`config.mk`:
```
export PLATFORM = ihp-sg13g2
export DESIGN_NAME = capture_sequencer_flat
export DESIGN_NICKNAME = d
export VERILOG_FILES = /design/src/rtl/capture_sequencer_if.sv /design/src/rtl/capture_sequencer.sv /design/src/flat_wrapper.sv
export SDC_FILE = /design/constraint.sdc
export NUM_CORES = 1
export LEC_CHECK = 0
export BUFFER_PORTS_ARGS = -buffer_cell sg13g2_buf_2
export CELL_PAD_IN_SITES_DETAIL_PLACEMENT = 0
export CELL_PAD_IN_SITES_GLOBAL_PLACEMENT = 1
export CORE_UTILIZATION = 43
export CTS_BUF_LIST = sg13g2_buf_4
export DETAILED_ROUTE_END_ITERATION = 10
export PLACE_DENSITY_LB_ADDON = 0.1
export REMOVE_ABC_BUFFERS = 1
export SETUP_SLACK_MARGIN = 0.02
export SLEW_MARGIN = 5
export SYNTH_ARGS = -nofsm -noshare
export SYNTH_HDL_FRONTEND = slang
export SYNTH_SLANG_ARGS = --single-unit
```
`constraint.sdc`:
```
create_clock -name clk -period 1.98 [get_ports clk]
set_clock_uncertainty 0.2 [all_clocks]
set_input_delay 0.396 -clock clk [delete_from_list [all_inputs] [get_ports clk]]
set_output_delay 0.396 -clock clk [all_outputs]
set_load 0.02 [all_outputs]
```
`src/rtl/capture_sequencer_if.sv`:
```
// capture_sequencer_if
// AXI-Stream beat channel carried from the capture sequencer to the DMA S2MM input.
//   tdata  : 32-bit beat, two packed 16-bit samples
//   tvalid : beat available (head of the output FIFO)
//   tready : sink accepts the beat
//   tlast  : final beat of the packet
// Modports: master = sequencer side, slave = DMA side.
interface capture_sequencer_if;
    logic [31:0] tdata;
    logic        tvalid;
    logic        tready;
    logic        tlast;

    modport master (output tdata, output tvalid, output tlast, input tready);
    modport slave  (input tdata, input tvalid, input tlast, output tready);
endinterface

```
`src/rtl/capture_sequencer.sv`:
```
// capture_sequencer
// Turns one software start into one AXI-Stream packet of exactly packet_size bytes.
// The 16-bit samples come from the ADC or from an internal ramp. They are packed in
// pairs into 32-bit beats and queued in a first-word-fall-through FIFO.
// Ports:
//   clk, reset            : clock, synchronous active-high reset
//   start, stop           : one-cycle control pulses
//   test_mode, packet_size: sampled when a start is accepted
//   adc_data, adc_valid   : sample input
//   m_axis                : stream output (master modport)
//   busy                  : capture in progress (state != IDLE)
//   done                  : sticky, packet fully delivered
//   overflow              : sticky, a beat was dropped because the FIFO was full
//   size_err              : sticky, a start was rejected for an illegal size
module capture_sequencer #(
    parameter int FIFO_DEPTH = 16,
    parameter int SIZE_W     = 32
) (
    input  logic                   clk,
    input  logic                   reset,
    input  logic                   start,
    input  logic                   stop,
    input  logic                   test_mode,
    input  logic [SIZE_W-1:0]      packet_size,
    input  logic [15:0]            adc_data,
    input  logic                   adc_valid,
    capture_sequencer_if.master    m_axis,
    output logic                   busy,
    output logic                   done,
    output logic                   overflow,
    output logic                   size_err
);
    localparam int AW = $clog2(FIFO_DEPTH);
    localparam int BW = SIZE_W - 2;

    typedef enum logic [1:0] {S_IDLE, S_CAPTURE, S_TERM, S_DRAIN} state_t;

    state_t          state_q, state_d;
    logic [BW-1:0]   beats_rem_q;
    logic            mode_q;
    logic [15:0]     ramp_q;
    logic            phase_q;
    logic [15:0]     half_q;
    logic            done_q, ovf_q, size_err_q;

    // A completed beat is staged for one cycle before it is written into the
    // FIFO, so it appears on tvalid one edge after the completing sample.
    logic            push_q;
    logic [32:0]     stage_q;              // {tlast, tdata}

    logic [32:0]     mem_q [FIFO_DEPTH];
    logic [AW:0]     wr_ptr_q, rd_ptr_q;

    logic            fifo_empty, pop, has_space, size_ok, start_ok;
    logic            beat_done, last_beat, term_push, drain_end;
    logic [AW:0]     fifo_cnt;
    logic [AW+1:0]   occ;
    logic [15:0]     sample;
    logic [32:0]     head;

    assign fifo_empty = (wr_ptr_q == rd_ptr_q);
    assign fifo_cnt   = wr_ptr_q - rd_ptr_q;
    assign pop        = !fifo_empty && m_axis.tready;
    // Occupancy after this edge, counting the staged beat. A same-cycle pop
    // frees an entry, so a push into a full FIFO that is being drained succeeds.
    assign occ        = (AW+2)'(fifo_cnt) + (AW+2)'(push_q) - (AW+2)'(pop);
    assign has_space  = occ < (AW+2)'(FIFO_DEPTH);

    assign size_ok    = (packet_size != '0) && (packet_size[1:0] == 2'b00);
    assign start_ok   = (state_q == S_IDLE) && start && size_ok;
    assign sample     = mode_q ? ramp_q : adc_data;
    assign beat_done  = (state_q == S_CAPTURE) && adc_valid && phase_q;
    assign last_beat  = beat_done && has_space && (beats_rem_q == BW'(1));
    assign term_push  = (state_q == S_TERM) && has_space;
    // The tlast beat is always the final FIFO entry, so popping it means the FIFO empties.
    assign drain_end  = (state_q == S_DRAIN) && pop && m_axis.tlast;

    // State register
    always_ff @(posedge clk) begin
        if (reset) state_q <= S_IDLE;
        else       state_q <= state_d;
    end

    // Next state
    always_comb begin
        state_d = state_q;
        case (state_q)
            S_IDLE:    if (start_ok) state_d = S_CAPTURE;
            // A last beat completing in the same cycle as stop takes priority.
            S_CAPTURE: if (last_beat) state_d = S_DRAIN;
                       else if (stop) state_d = S_TERM;
            S_TERM:    if (has_space) state_d = S_DRAIN;
            S_DRAIN:   if (drain_end) state_d = S_IDLE;
            default:   state_d = S_IDLE;
        endcase
    end

    // Outputs
    always_comb begin
        busy = (state_q != S_IDLE);
    end

    // Capture datapath, packing and status flags
    always_ff @(posedge clk) begin
        if (reset) begin
            beats_rem_q <= '0;
            mode_q      <= 1'b0;
            ramp_q      <= '0;
            phase_q     <= 1'b0;
            half_q      <= '0;
            done_q      <= 1'b0;
            ovf_q       <= 1'b0;
            size_err_q  <= 1'b0;
            push_q      <= 1'b0;
            stage_q     <= '0;
        end else begin
            push_q <= 1'b0;
            if (start_ok) begin
                beats_rem_q <= packet_size[SIZE_W-1:2];
                mode_q      <= test_mode;
                ramp_q      <= '0;
                phase_q     <= 1'b0;
                done_q      <= 1'b0;
                ovf_q       <= 1'b0;
                size_err_q  <= 1'b0;
            end else if (state_q == S_IDLE && start) begin
                size_err_q  <= 1'b1;
            end

            if (state_q == S_CAPTURE && adc_valid) begin
                ramp_q  <= ramp_q + 16'd1;
                phase_q <= ~phase_q;
                if (!phase_q) begin
                    half_q <= sample;
                end else if (has_space) begin
                    push_q      <= 1'b1;
                    stage_q     <= {beats_rem_q == BW'(1), sample, half_q};
                    beats_rem_q <= beats_rem_q - BW'(1);
                end else begin
                    // Dropped beat: the count is untouched so the packet length stays exact.
                    ovf_q <= 1'b1;
                end
            end

            if (term_push) begin
                push_q  <= 1'b1;
                stage_q <= {1'b1, 16'h0000, phase_q ? half_q : 16'h0000};
            end

            if (drain_end) done_q <= 1'b1;
        end
    end

    // FIFO pointers
    always_ff @(posedge clk) begin
        if (reset) begin
            wr_ptr_q <= '0;
            rd_ptr_q <= '0;
        end else begin
            if (push_q) wr_ptr_q <= wr_ptr_q + 1'b1;
            if (pop)    rd_ptr_q <= rd_ptr_q + 1'b1;
        end
    end

    // FIFO storage. The staged push never overwrites a live entry because
    // has_space already counted it.
    always_ff @(posedge clk) begin
        if (push_q) mem_q[wr_ptr_q[AW-1:0]] <= stage_q;
    end

    assign head          = fifo_empty ? 33'd0 : mem_q[rd_ptr_q[AW-1:0]];
    assign m_axis.tvalid = !fifo_empty;
    assign m_axis.tdata  = head[31:0];
    assign m_axis.tlast  = head[32];

    assign done     = done_q;
    assign overflow = ovf_q;
    assign size_err = size_err_q;
endmodule
```
`src/flat_wrapper.sv`:
```
// flat-port wrapper written by rule: the top's interface ports become plain ports
module capture_sequencer_flat 
#(
    parameter int FIFO_DEPTH = 16,
    parameter int SIZE_W     = 32
)
  (clk, reset, start, stop, test_mode, packet_size, adc_data, adc_valid, busy, done, overflow, size_err, m_axis_tdata, m_axis_tvalid, m_axis_tlast, m_axis_tready);
  capture_sequencer_if m_axis_i ();
  input  logic clk;
  input  logic reset;
  input  logic start;
  input  logic stop;
  input  logic test_mode;
  input  logic [SIZE_W-1:0] packet_size;
  input  logic [15:0] adc_data;
  input  logic adc_valid;
  output logic busy;
  output logic done;
  output logic overflow;
  output logic size_err;
  output wire logic [$bits(m_axis_i.tdata)-1:0] m_axis_tdata;
  output wire logic [$bits(m_axis_i.tvalid)-1:0] m_axis_tvalid;
  output wire logic [$bits(m_axis_i.tlast)-1:0] m_axis_tlast;
  input wire logic [$bits(m_axis_i.tready)-1:0] m_axis_tready;
  assign m_axis_tdata = m_axis_i.tdata;
  assign m_axis_tvalid = m_axis_i.tvalid;
  assign m_axis_tlast = m_axis_i.tlast;
  assign m_axis_i.tready = m_axis_tready;
  capture_sequencer #(.FIFO_DEPTH(FIFO_DEPTH), .SIZE_W(SIZE_W)) u_core (.clk(clk), .reset(reset), .start(start), .stop(stop), .test_mode(test_mode), .packet_size(packet_size), .adc_data(adc_data), .adc_valid(adc_valid), .m_axis(m_axis_i), .busy(busy), .done(done), .overflow(overflow), .size_err(size_err));
endmodule
```
; Yosys cells after proc, flatten, opt, wreduce, memory -nomap -nowiden
; Memory sizes are Yosys's and may differ from the RTL's. A register that Yosys moved wholly into a read port is not among the register bits.
; Index checks and enable logic that the tools add are counted.
[word_totals]
register_bits = 113
ramBits = 528
input_bits = 55
out_inout_bits = 38
elab_cells = 94
mem_count = 1
[op_classes]
addsub = 7
n_lt_le_gt_ge = 1
eq_ne = 9
n_mux = 34
bitwise = 1
reduce_logical = 27
[memory_table]
columns = memory, words, word_bits, rd, rd_clocked_by_memory_dff, wr, line
row1 = u_core.mem_q, 16, 33, 1, 1, 1, capture_sequencer.sv:51  ; logic [32:0] mem_q [FIFO_DEPTH];
[op_table]
columns = operator, n
row1 = $mux 33, 5
row2 = $mux 30, 4
row3 = $mux 16, 4
row4 = $reduce_bool 32->1, 1
row5 = $eq 30x1->1 const B, 1
row6 = $sub 30x1->30 const B, 1
row7 = $add 16x1->16 const B, 1
row8 = $mux 1, 13
row9 = $reduce_bool 2->1, 6
row10 = $logic_and 1x1->1, 11
row11 = $add 5x1->5 const B, 2
row12 = $mux 2, 5
row13 = $mux 4, 2
row14 = $pmux 2 s4, 1
row15 = $add 5x1->6, 1
row16 = $lt 6x5->1 const B, 1
row17 = $ne 2x1->1 const B, 3
row18 = $reduce_and 3->1, 2
row19 = $sub 6x1->6, 1
row20 = $eq 5x5->1, 1
row21 = $sub 5x5->5, 1
row22 = $eq 2x2->1 const B, 2
row23 = $logic_not 2->1, 2
row24 = $reduce_and 4->1, 1
row25 = other kinds (6), 7

; Longest topological paths before layout
; Gate-level depths: netlist (run 1).
[depth]
ltp_word = 9
depth_mapped = 13
mapped_depth_nobuf = 8

; Worst setup path before layout (run 1)
; No wires, ideal clock.
[synth_path]
kind = register -> output
startpoint = register with a tool-made name
endpoint = output m_axis_tdata[10]
arrival_ps = 1405
required_time_ps = 1384
slack_ps = -21
path_stages_with_launch = 7
path_buffers = 3
cell_sequence = dfrbpq_1 -> buf_1 -> buf_1 -> buf_1 -> mux4_1 -> mux4_1 -> and2_1
[synth_lines]
columns = item, line
row1 = end: declaration, flat_wrapper.sv:21  ; output wire logic [$bits(m_axis_i.tdata)-1:0] m_axis_tdata;

==> impl_metrics.yaml, run 1 <==
final_layout:
  n_fill_cell: 6732
  utilization_pct: 53.6
  n_antenna_cell: 0
  regArea_um2: 31600
  finalNetCount: 3400
  drive_gt1_share_pct: 16.8
  synthToLayoutAreaGrowth_pct: 23.7
  multi_input_area_um2: 22300
grt:
  metal3_usage_pct: 16.2
  grt_max_degree: 17
  grt_pass1_vias: 21637
  globalRoutemetal4Util_pct: 0.0399
  grt_util_metal2_pct: 21.5
  grt.overflow.total: 0
  grt_pass1_wl_mm: 169
  antenna_found_initial: 2
  grt.busiest_layer: "Metal2"
  grt_usage_pct: 9.32
power_and_ir_drop:
  p_leak_nw: 4210
  power_density_nw_per_um2: 371
  power_w: 0.0257
  worst_ir_drop_vdd_uv: 5730
synthesis:
  synth_top_area_cell: "dfrbpq_1"
  yosysUniqueCellTypes: 38
  synth-main-ff-cell: "dfrbpq_1"
  ys_seq_elements: 645
  yosysTopAreaCellShare_pct: 56.4
  yosysMostFrequentCell: "dfrbpq_1"
  syn_area_per_cell_um2: 24.8
  synthTopCellsByArea: "dfrbpq_1 (56%), mux2_1 (18%), mux4_1 (11%)"
  yosys-top-cells-count: "dfrbpq_1 (645), mux2_1 (552), buf_1 (230), mux4_1 (165), nor2_1 (125)"
  ys_warn_count: 1
  synth_seq_area_share_pct: 56.4
  synth_cells: 2260
  syn-cell-area_um2: 56100
routing:
  drt_iter0_drc: 810
  vias_per_cell: 5.79
  vias: 19686
  wl_metal3_mm: 54.0
  metal4_length_mm: 1.05
  drt-pass1-iter-count: 4
  finalWirelength_mm: 114
  drc: 0
  ant_nets: 0
  wl_per_cell_um: 33.6
  wl_metal2_mm: 59.2
sta:
  hold_viol_final: 0
  drv_fanout: 1
  rsz0062_at_grt: "true"
  layout_worst_path_cycle_share_pct: 120
  max_slew_margin_pct: 83.0
  fin_ws_ns: -0.400
  period_needed_ns: 2.38
  hold_ws_ns: 0.119
  setup_viol: 42
  worst_pin_slew_ns: 0.426
  final_max_slew_viol_count: 0
  fin_tns_setup_ns: -11.79
  max_freq_ghz: 0.420
clock_network:
  cts_num_sinks: 645
  cts_buffer_depth: 4
  clkLatencyLatePin_ns: 0.60
  clockRootBuffer: "buf_4"
  cts-buffers-inserted: 169
  cts_tree: "done"
  h-tree-depth: 5
  clk_pin_slew_ns: 0.04
critical_path:
  required_ns: 1.38
  crit_type: "reg2out"
  arrival_ns: 1.78
  critPathMaxFanout: 8
  cp-end-kind: "output pin"
  crit_path_start_kind: "flip-flop"
outcome:
  status: "finished, violations left"
  violations: "max-fanout violations, negative setup slack"
job:
  drv_cap: 0
floorplanning:
  rows: 95
  core_um2: 129000
  taps: 0
  ios: 93
  die_h_um: 396
  die_w_um: 396
  die-area_um2: 157000
  initial_utilization_pct: 43.3
placed_design:
  io_buffers: 92
  dpl.hpwl_mm: 81.9
  globalplace.congestion: 0.515
hold_path:
  hold_class: "reg2reg"
==> through the flow <==
step | std cells | area, um^2 | worst slack (ns)
after detailed placement | 3062 | 62600 | -0.0699
after floorplan | 2629 | 58300 | -2.99
after CTS | 3378 | 68100 | -0.506
after global routing | 3402 | 69400 | -0.602
after global placement | 3062 | 62600 | 0.00176
final | 3402 | 69400 | -0.400
==> worst paths after layout <==
kind / startpoint / to / slack, ns / cells past startpoint
max: flip-flop / m_axis_tdata[11] / -0.40 / 7
min: u_core.mem_q[6][4] / u_core.mem_q[6][4] / 0.12 / 1
max reg2reg: u_core.wr_ptr_q[4] / u_core.beats_rem_q[3] / -0.02 / 15
min reg2reg: u_core.mem_q[6][4] / u_core.mem_q[6][4] / 0.12 / 1
==> final cells by class <==
cell class,instances,share of cell area (%)
clock buffer,177,3.70
clock inverter,51,0.445
inverter,17,0.133
multi-input combinational,1322,32.1
sequential,645,45.6
tie,645,6.75
timing repair buffer,545,11.3
==> cells by family (layout without fill, tap and decap cells) <==
kind of cell	count (synthesis)	in the layout	synth area share (%)
xor gates and xnor gates	14	14	0.362
muxes	717	717	29.1
AOI/OAI and AO/OA	163	163	2.90
other	1	645	0.0129
DFF	645	645	56.4
and+or+nand+nor	428	428	6.76
buffers and inverters	292	790	4.52
==> critical path: stages (launching register included) <==
cell and delay, ns:
dfrbpq_1 0.19, buf_8 0.12, buf_8 0.12, buf_8 0.10, mux4_1 0.25, mux4_1 0.22
and2_1 0.09, buf_2 0.10
==> cells in the final DEF (no fill, tap or decap), drive strengths merged <==
master,Yosys,layout
a21o,13,13
a21oi,72,72
a221oi,8,8
a22oi,27,27
and2,57,57
and3,13,13
and4,2,2
buf,275,665
dfrbpq,645,645
dlygate4sd3,0,57
inv,17,68
mux2,552,552
mux4,165,165
nand2,58,58
nand2b,21,21
nand3,17,17
nand3b,8,8
nand4,26,26
nor2,126,126
nor2b,10,10
nor3,63,63
nor4,15,15
o21ai,43,43
or2,7,7
or3,4,4
or4,1,1
tiehi,1,645
xnor2,10,10
xor2,4,4
==> routing by layer <==
layer / part of all wire, % / vias to the layer above
Metal5: 0.022 / -
Metal4: 0.92 / 4
Metal3: 47 / 161
Metal2: 52 / 9067
Metal1: - / 10454
==> registers in the layout, indices dropped and copies added (netlist names), named ones only <==
register,cells
u_core.mem_q,528
u_core.stage_q,33
u_core.beats_rem_q,30
u_core.half_q,16
u_core.ramp_q,16
u_core.rd_ptr_q,5
u_core.wr_ptr_q,5
u_core.state_q,2
u_core.done,1
u_core.mode_q,1
u_core.overflow,1
u_core.phase_q,1
u_core.push_q,1
u_core.size_err,1
==> report_power, final <==
part,internal [W],switching [W]
registers,0.0177,0.0000395
clock network,0.00338,0.00337
logic,0.000655,0.000615
==> repair_timing <==
item,in CTS,in global routing
hold endpoints to repair,82,0
endpoints found under the setup margin,80,99
setup buffers,31,26
resized for setup,136,146
hold buffers,57,0
pin swaps,16,82
cloned,0,0
No activity file was read; power rests on OpenSTA's default activity.
==> run 2, diff against run 1 <==
REMOVE_ABC_BUFFERS = unset   (was 1)
==> impl_metrics.yaml, run 2 (same netlist as run 1, synthesis figures left out) <==
outcome:
  status: "finished, violations left"
  violations: "max-fanout violations, negative setup slack"
critical_path:
  crit_type: "reg2out"
  cp_slowest_cell: "mux4_1"
  crit_family: "multiplexers"
  crit_path_start_kind: "flip-flop"
  arrival_ns: 1.78
  crit_chain: "buf_16, buf_8, buf_16, buf_16, mux4_1, mux4_1, and2_1, buf_8"
  critPathBufInv: 5
  path_depth: 8
  cpPeakStageDelay_ns: 0.24
  crit_top_cell: "buf_16"
  cp-end-kind: "output pin"
  critPathMaxFanout: 8
  worstRegToRegCells: 14
  required_ns: 1.38
grt:
  globalRoutemetal4Util_pct: 0.0346
  metal3_usage_pct: 15.0
  grt_util_metal2_pct: 22.4
  grt_max_degree: 17
  grt_usage_pct: 9.17
  antenna_found_initial: 2
  grt.overflow.total: 0
  grt_pass1_wl_mm: 167
  grt.busiest_layer: "Metal2"
  grt_pass1_vias: 21595
floorplanning:
  taps: 0
  ios: 93
  rows: 95
  die_h_um: 396
  die_w_um: 396
  core_um2: 129000
  initial_utilization_pct: 43.3
  die-area_um2: 157000
sta:
  final_max_slew_viol_count: 0
  rsz0062_at_grt: "true"
  layout_worst_path_cycle_share_pct: 120
  hold_viol_final: 0
  drv_fanout: 1
  max_freq_ghz: 0.420
  hold_ws_ns: 0.114
  max_slew_margin_pct: 88.5
  fin_ws_ns: -0.399
  setup_viol: 34
  period_needed_ns: 2.38
  worst_pin_slew_ns: 0.289
placed_design:
  dpl.hpwl_mm: 82.6
  globalplace.congestion: 0.479
  dp.cells: 3073
  io_buffers: 92
power_and_ir_drop:
  internal_power_w: 0.0217
  worst_ir_drop_vdd_uv: 8630
  power_density_nw_per_um2: 373
  p_leak_nw: 4190
  switching_share_pct: 15.9
  power_frac_clock_pct: 26.6
  seqPwrFrac_pct: 68.6
  p_switching_w: 0.00409
  comb_power_share_pct: 4.8
routing:
  ant_nets: 0
  vias: 19940
  drt-pass1-iter-count: 5
  drc: 0
  drt_iter0_drc: 717
  finalWirelength_mm: 112
  wl_per_cell_um: 32.7
  vias_per_cell: 5.82
final_layout:
  fin_cells: 3429
  largest_register_ffs: 528
  multi_input_area_um2: 22000
  n_fill_cell: 6849
  n_antenna_cell: 0
  final_common_cell: "tiehi"
  synthToLayoutAreaGrowth_pct: 23.3
  regArea_um2: 31600
  finalNetCount: 3414
  final_cell_mix: "tiehi (645), dfrbpq_1 (634), mux2_1 (552)"
  drive_gt1_share_pct: 15.2
clock_network:
  cts_num_sinks: 645
  cts-buffers-inserted: 169
  clk_pin_slew_ns: 0.04
  cts_buffer_depth: 4
  cts_tree: "done"
  clkLatencyLatePin_ns: 0.60
  clockRootBuffer: "buf_4"
  h-tree-depth: 5
hold_path:
  hold_class: "reg2reg"
  holdPathStages: 2
job:
  drv_cap: 0
==> run 2: cell count changes in the layout (fill, tap and decap cells not counted), sizes merged <==
| cell | change |
|---|---|
| buf | +16 |
| dlygate4sd3 | -2 |
| inv | +13 |
==> run 2: final cells by class <==
type                       count  share of cell area, %
timing repair buffer         559                   11.2
multi-input combinational   1322                   31.9
clock buffer                 177                   3.72
tie                          645                   6.77
sequential                   645                   45.8
inverter                      17                  0.134
clock inverter                64                  0.565
==> run 2: worst reg2reg max path, stage delays in order (launching register included) <==
cell	delay (ns)
dfrbpq_2	0.19
buf_1	0.08
buf_1	0.08
buf_2	0.11
or2_1	0.13
nor3_2	0.12
nor2_1	0.05
mux2_1	0.14
or3_1	0.19
a21oi_2	0.10
buf_8	0.12
buf_16	0.08
buf_16	0.07
a21o_1	0.10
a21oi_2	0.06
==> run 2: power groups by stage <==
stage	clock (W)	sequential (W)	combinational, W
after floorplan	0	0.0179	0.000782
after global placement	0	0.0179	0.00100
after detailed placement	0	0.0179	0.00101
after CTS	0.00696	0.0177	0.00118
after global routing	0.00754	0.0177	0.00133
final	0.00686	0.0177	0.00122
==> run 2: layer usage <==
layer	routed length, um	vias to the layer above
Metal5	14	-
Metal4	1200	2
Metal3	50200	175
Metal2	60900	9274
Metal1	-	10489
==> run 2: what timing repair did <==
action,in CTS,in global routing
setup buffers,24,40
pin swaps,23,41
hold buffers,55,0
resized for setup,130,81
endpoints found under the hold margin,77,0
endpoints found under the setup margin,44,96
==> run 2: metrics by stage <==
step	utilization [%]	TNS (ns)	total power, W	cell area (um^2)	setup slack [ns]
2_1_floorplan	-	0	0.0187	60700	0.0198
3_3_place_gp	48.4	-5.19	0.0189	62600	-0.103
3_5_place_dp	48.4	-6.11	0.0189	62600	-0.145
4_1_cts	52.6	-15.45	0.0258	68100	-0.520
5_1_grt	53.4	-19.76	0.0265	69100	-0.605
6_report	53.4	-12.27	0.0258	69100	-0.399
==> run 2: path summary, 6_finish.rpt <==
check	from	end	slack, ns
worst max-delay path	flip-flop	m_axis_tdata[12]	-0.40
worst min-delay path	u_core.done	u_core.done	0.11
worst max register to register	u_core.wr_ptr_q[1]	u_core.beats_rem_q[27]	0.05
worst min register to register	u_core.done	u_core.done	0.11
==> run 3, diff against run 2 <==
CORE_UTILIZATION = 47   (was 43)
PLACE_DENSITY = 0.81   (was unset)
PLACE_DENSITY_LB_ADDON = unset   (was 0.1)
==> impl_metrics.yaml, run 3 (same netlist as run 1, synthesis figures left out) <==
outcome:
  status: "finished, violations left"
  violations: "max-fanout violations, negative setup slack"
critical_path:
  required_ns: 1.38
  crit_path_start_kind: "flip-flop"
  crit_top_cell: "buf_8"
  worstReg2RegStart: "u_core.wr_ptr_q[2]"
  critPathMaxFanout: 7
  worstRegToRegCells: 12
  crit_family: "multiplexers"
  regToRegEndpoint: "u_core.stage_q[29]"
  cp_slowest_cell: "mux4_1"
  r2r_slack_ns: 0.07
  arrival_ns: 1.85
  cp-end-kind: "output pin"
  cpPeakStageDelay_ns: 0.26
  critPathBufInv: 5
  crit_type: "reg2out"
  crit_chain: "buf_8, buf_16, buf_8, buf_16, mux4_1, mux4_1, and2_1, buf_8"
grt:
  grt_max_degree: 17
  antenna_found_initial: 1
  metal3_usage_pct: 16.0
  globalRoutemetal4Util_pct: 0.182
  grt_pass1_vias: 21904
  grt.busiest_layer: "Metal2"
  grt_usage_pct: 9.84
  grt.overflow.total: 0
  grt_util_metal2_pct: 23.9
  grt_pass1_wl_mm: 165
routing:
  drc: 0
  finalWirelength_mm: 110
  ant_nets: 0
  drt-pass1-iter-count: 5
  vias_per_cell: 5.92
  vias: 20333
  drt_iter0_drc: 1041
  wl_per_cell_um: 32.2
sta:
  setup_viol: 34
  period_needed_ns: 2.44
  max_freq_ghz: 0.409
  rsz0062_at_grt: "true"
  hold_ws_ns: 0.111
  max_slew_margin_pct: 85.1
  worst_pin_slew_ns: 0.373
  hold_viol_final: 0
  fin_ws_ns: -0.462
  drv_fanout: 1
  layout_worst_path_cycle_share_pct: 123
  final_max_slew_viol_count: 0
clock_network:
  cts_buffer_depth: 4
  clkLatencyLatePin_ns: 0.60
  clockRootBuffer: "buf_4"
  cts-buffers-inserted: 163
  cts_num_sinks: 645
  cts_tree: "done"
  h-tree-depth: 5
  clk_pin_slew_ns: 0.04
power_and_ir_drop:
  power_density_nw_per_um2: 373
  power_w: 0.0257
  p_leak_nw: 3490
  worst_ir_drop_vdd_uv: 6130
floorplanning:
  initial_utilization_pct: 47.8
  rows: 90
  core_um2: 117000
  taps: 0
  ios: 93
  die_h_um: 380
  die_w_um: 380
  die-area_um2: 145000
job:
  drv_cap: 0
final_layout:
  final_common_cell: "tiehi"
  largest_register_ffs: 528
  synthToLayoutAreaGrowth_pct: 22.7
  regArea_um2: 31600
  drive_gt1_share_pct: 14.8
  finalNetCount: 3424
  final_area_um2: 68800
  n_fill_cell: 5680
  final_cell_mix: "tiehi (645), dfrbpq_1 (636), mux2_1 (552)"
  n_antenna_cell: 0
  multi_input_area_um2: 22100
hold_path:
  hold_start: "u_core.done"
  hold_class: "reg2reg"
  hold_end: "u_core.done"
  holdPathStages: 2
placed_design:
  dpl.hpwl_mm: 81.1
  dpl_cell_area_um2: 62600
  io_buffers: 92
  globalplace.congestion: 0.512
  post-place-ws_ns: -0.0938
[run 3: through the flow]
step                utilization, %  instances  setup TNS (ns)
floorplan                        -       2904               0
global placement              53.4       3089          -0.604
detailed placement            53.4       3089           -1.19
CTS                           57.6       3402          -15.25
global route                  58.6       3435          -20.99
finish                        58.6       3435          -13.09
[run 3: timing repair]
| action | in CTS | in global routing |
|---|---|---|
| setup buffers | 27 | 38 |
| endpoints found under the setup margin | 49 | 97 |
| pin swaps | 15 | 48 |
| hold endpoints to repair | 80 | 0 |
| hold buffers | 55 | 0 |
| resized for setup | 113 | 111 |
[run 3: how the worst max path moves through the flow]
stage | start | to | cells past startpoint
global route | flip-flop | m_axis_tdata[22] | 8
detailed placement | u_core.wr_ptr_q[3] | m_axis_tdata[29] | 7
CTS | flip-flop | m_axis_tdata[30] | 7
floorplan | flip-flop | m_axis_tdata[10] | 6
global placement | u_core.wr_ptr_q[3] | m_axis_tdata[29] | 7
finish | flip-flop | m_axis_tdata[20] | 8
[run 3: worst reg2reg max path, stage delays in order, from the launching register on]
cell	delay [ns]
dfrbpq_2	0.20
buf_4	0.09
nand2b_2	0.12
buf_2	0.09
a21o_1	0.14
a221oi_1	0.18
nand3_1	0.19
a21oi_2	0.14
buf_2	0.11
buf_8	0.08
buf_2	0.08
nor2_1	0.05
nor3_2	0.10
[run 3: routing by layer]
layer   wire (um)  vias to the layer above
Metal1          -                    10519
Metal2      59600                     9517
Metal3      48700                      295
Metal4       2170                        2
Metal5         14                        -
[run 3: layout make-up]
| type | count | area share, % |
|---|---|---|
| flip-flops and latches | 645 | 46.0 |
| multi-input cells | 1322 | 32.1 |
| repair buffers | 575 | 10.8 |
| tie cells | 645 | 6.81 |
| clock buffers | 177 | 3.74 |
| clock inverters | 54 | 0.454 |
| inverters | 17 | 0.135 |
[run 3: power by group]
part	total, W	switching [W]	internal [W]
combinational	0.00125	0.000609	0.000636
sequential	0.0177	0.0000357	0.0176
clock	0.00675	0.00337	0.00337
total	0.0257	0.00402	0.0217
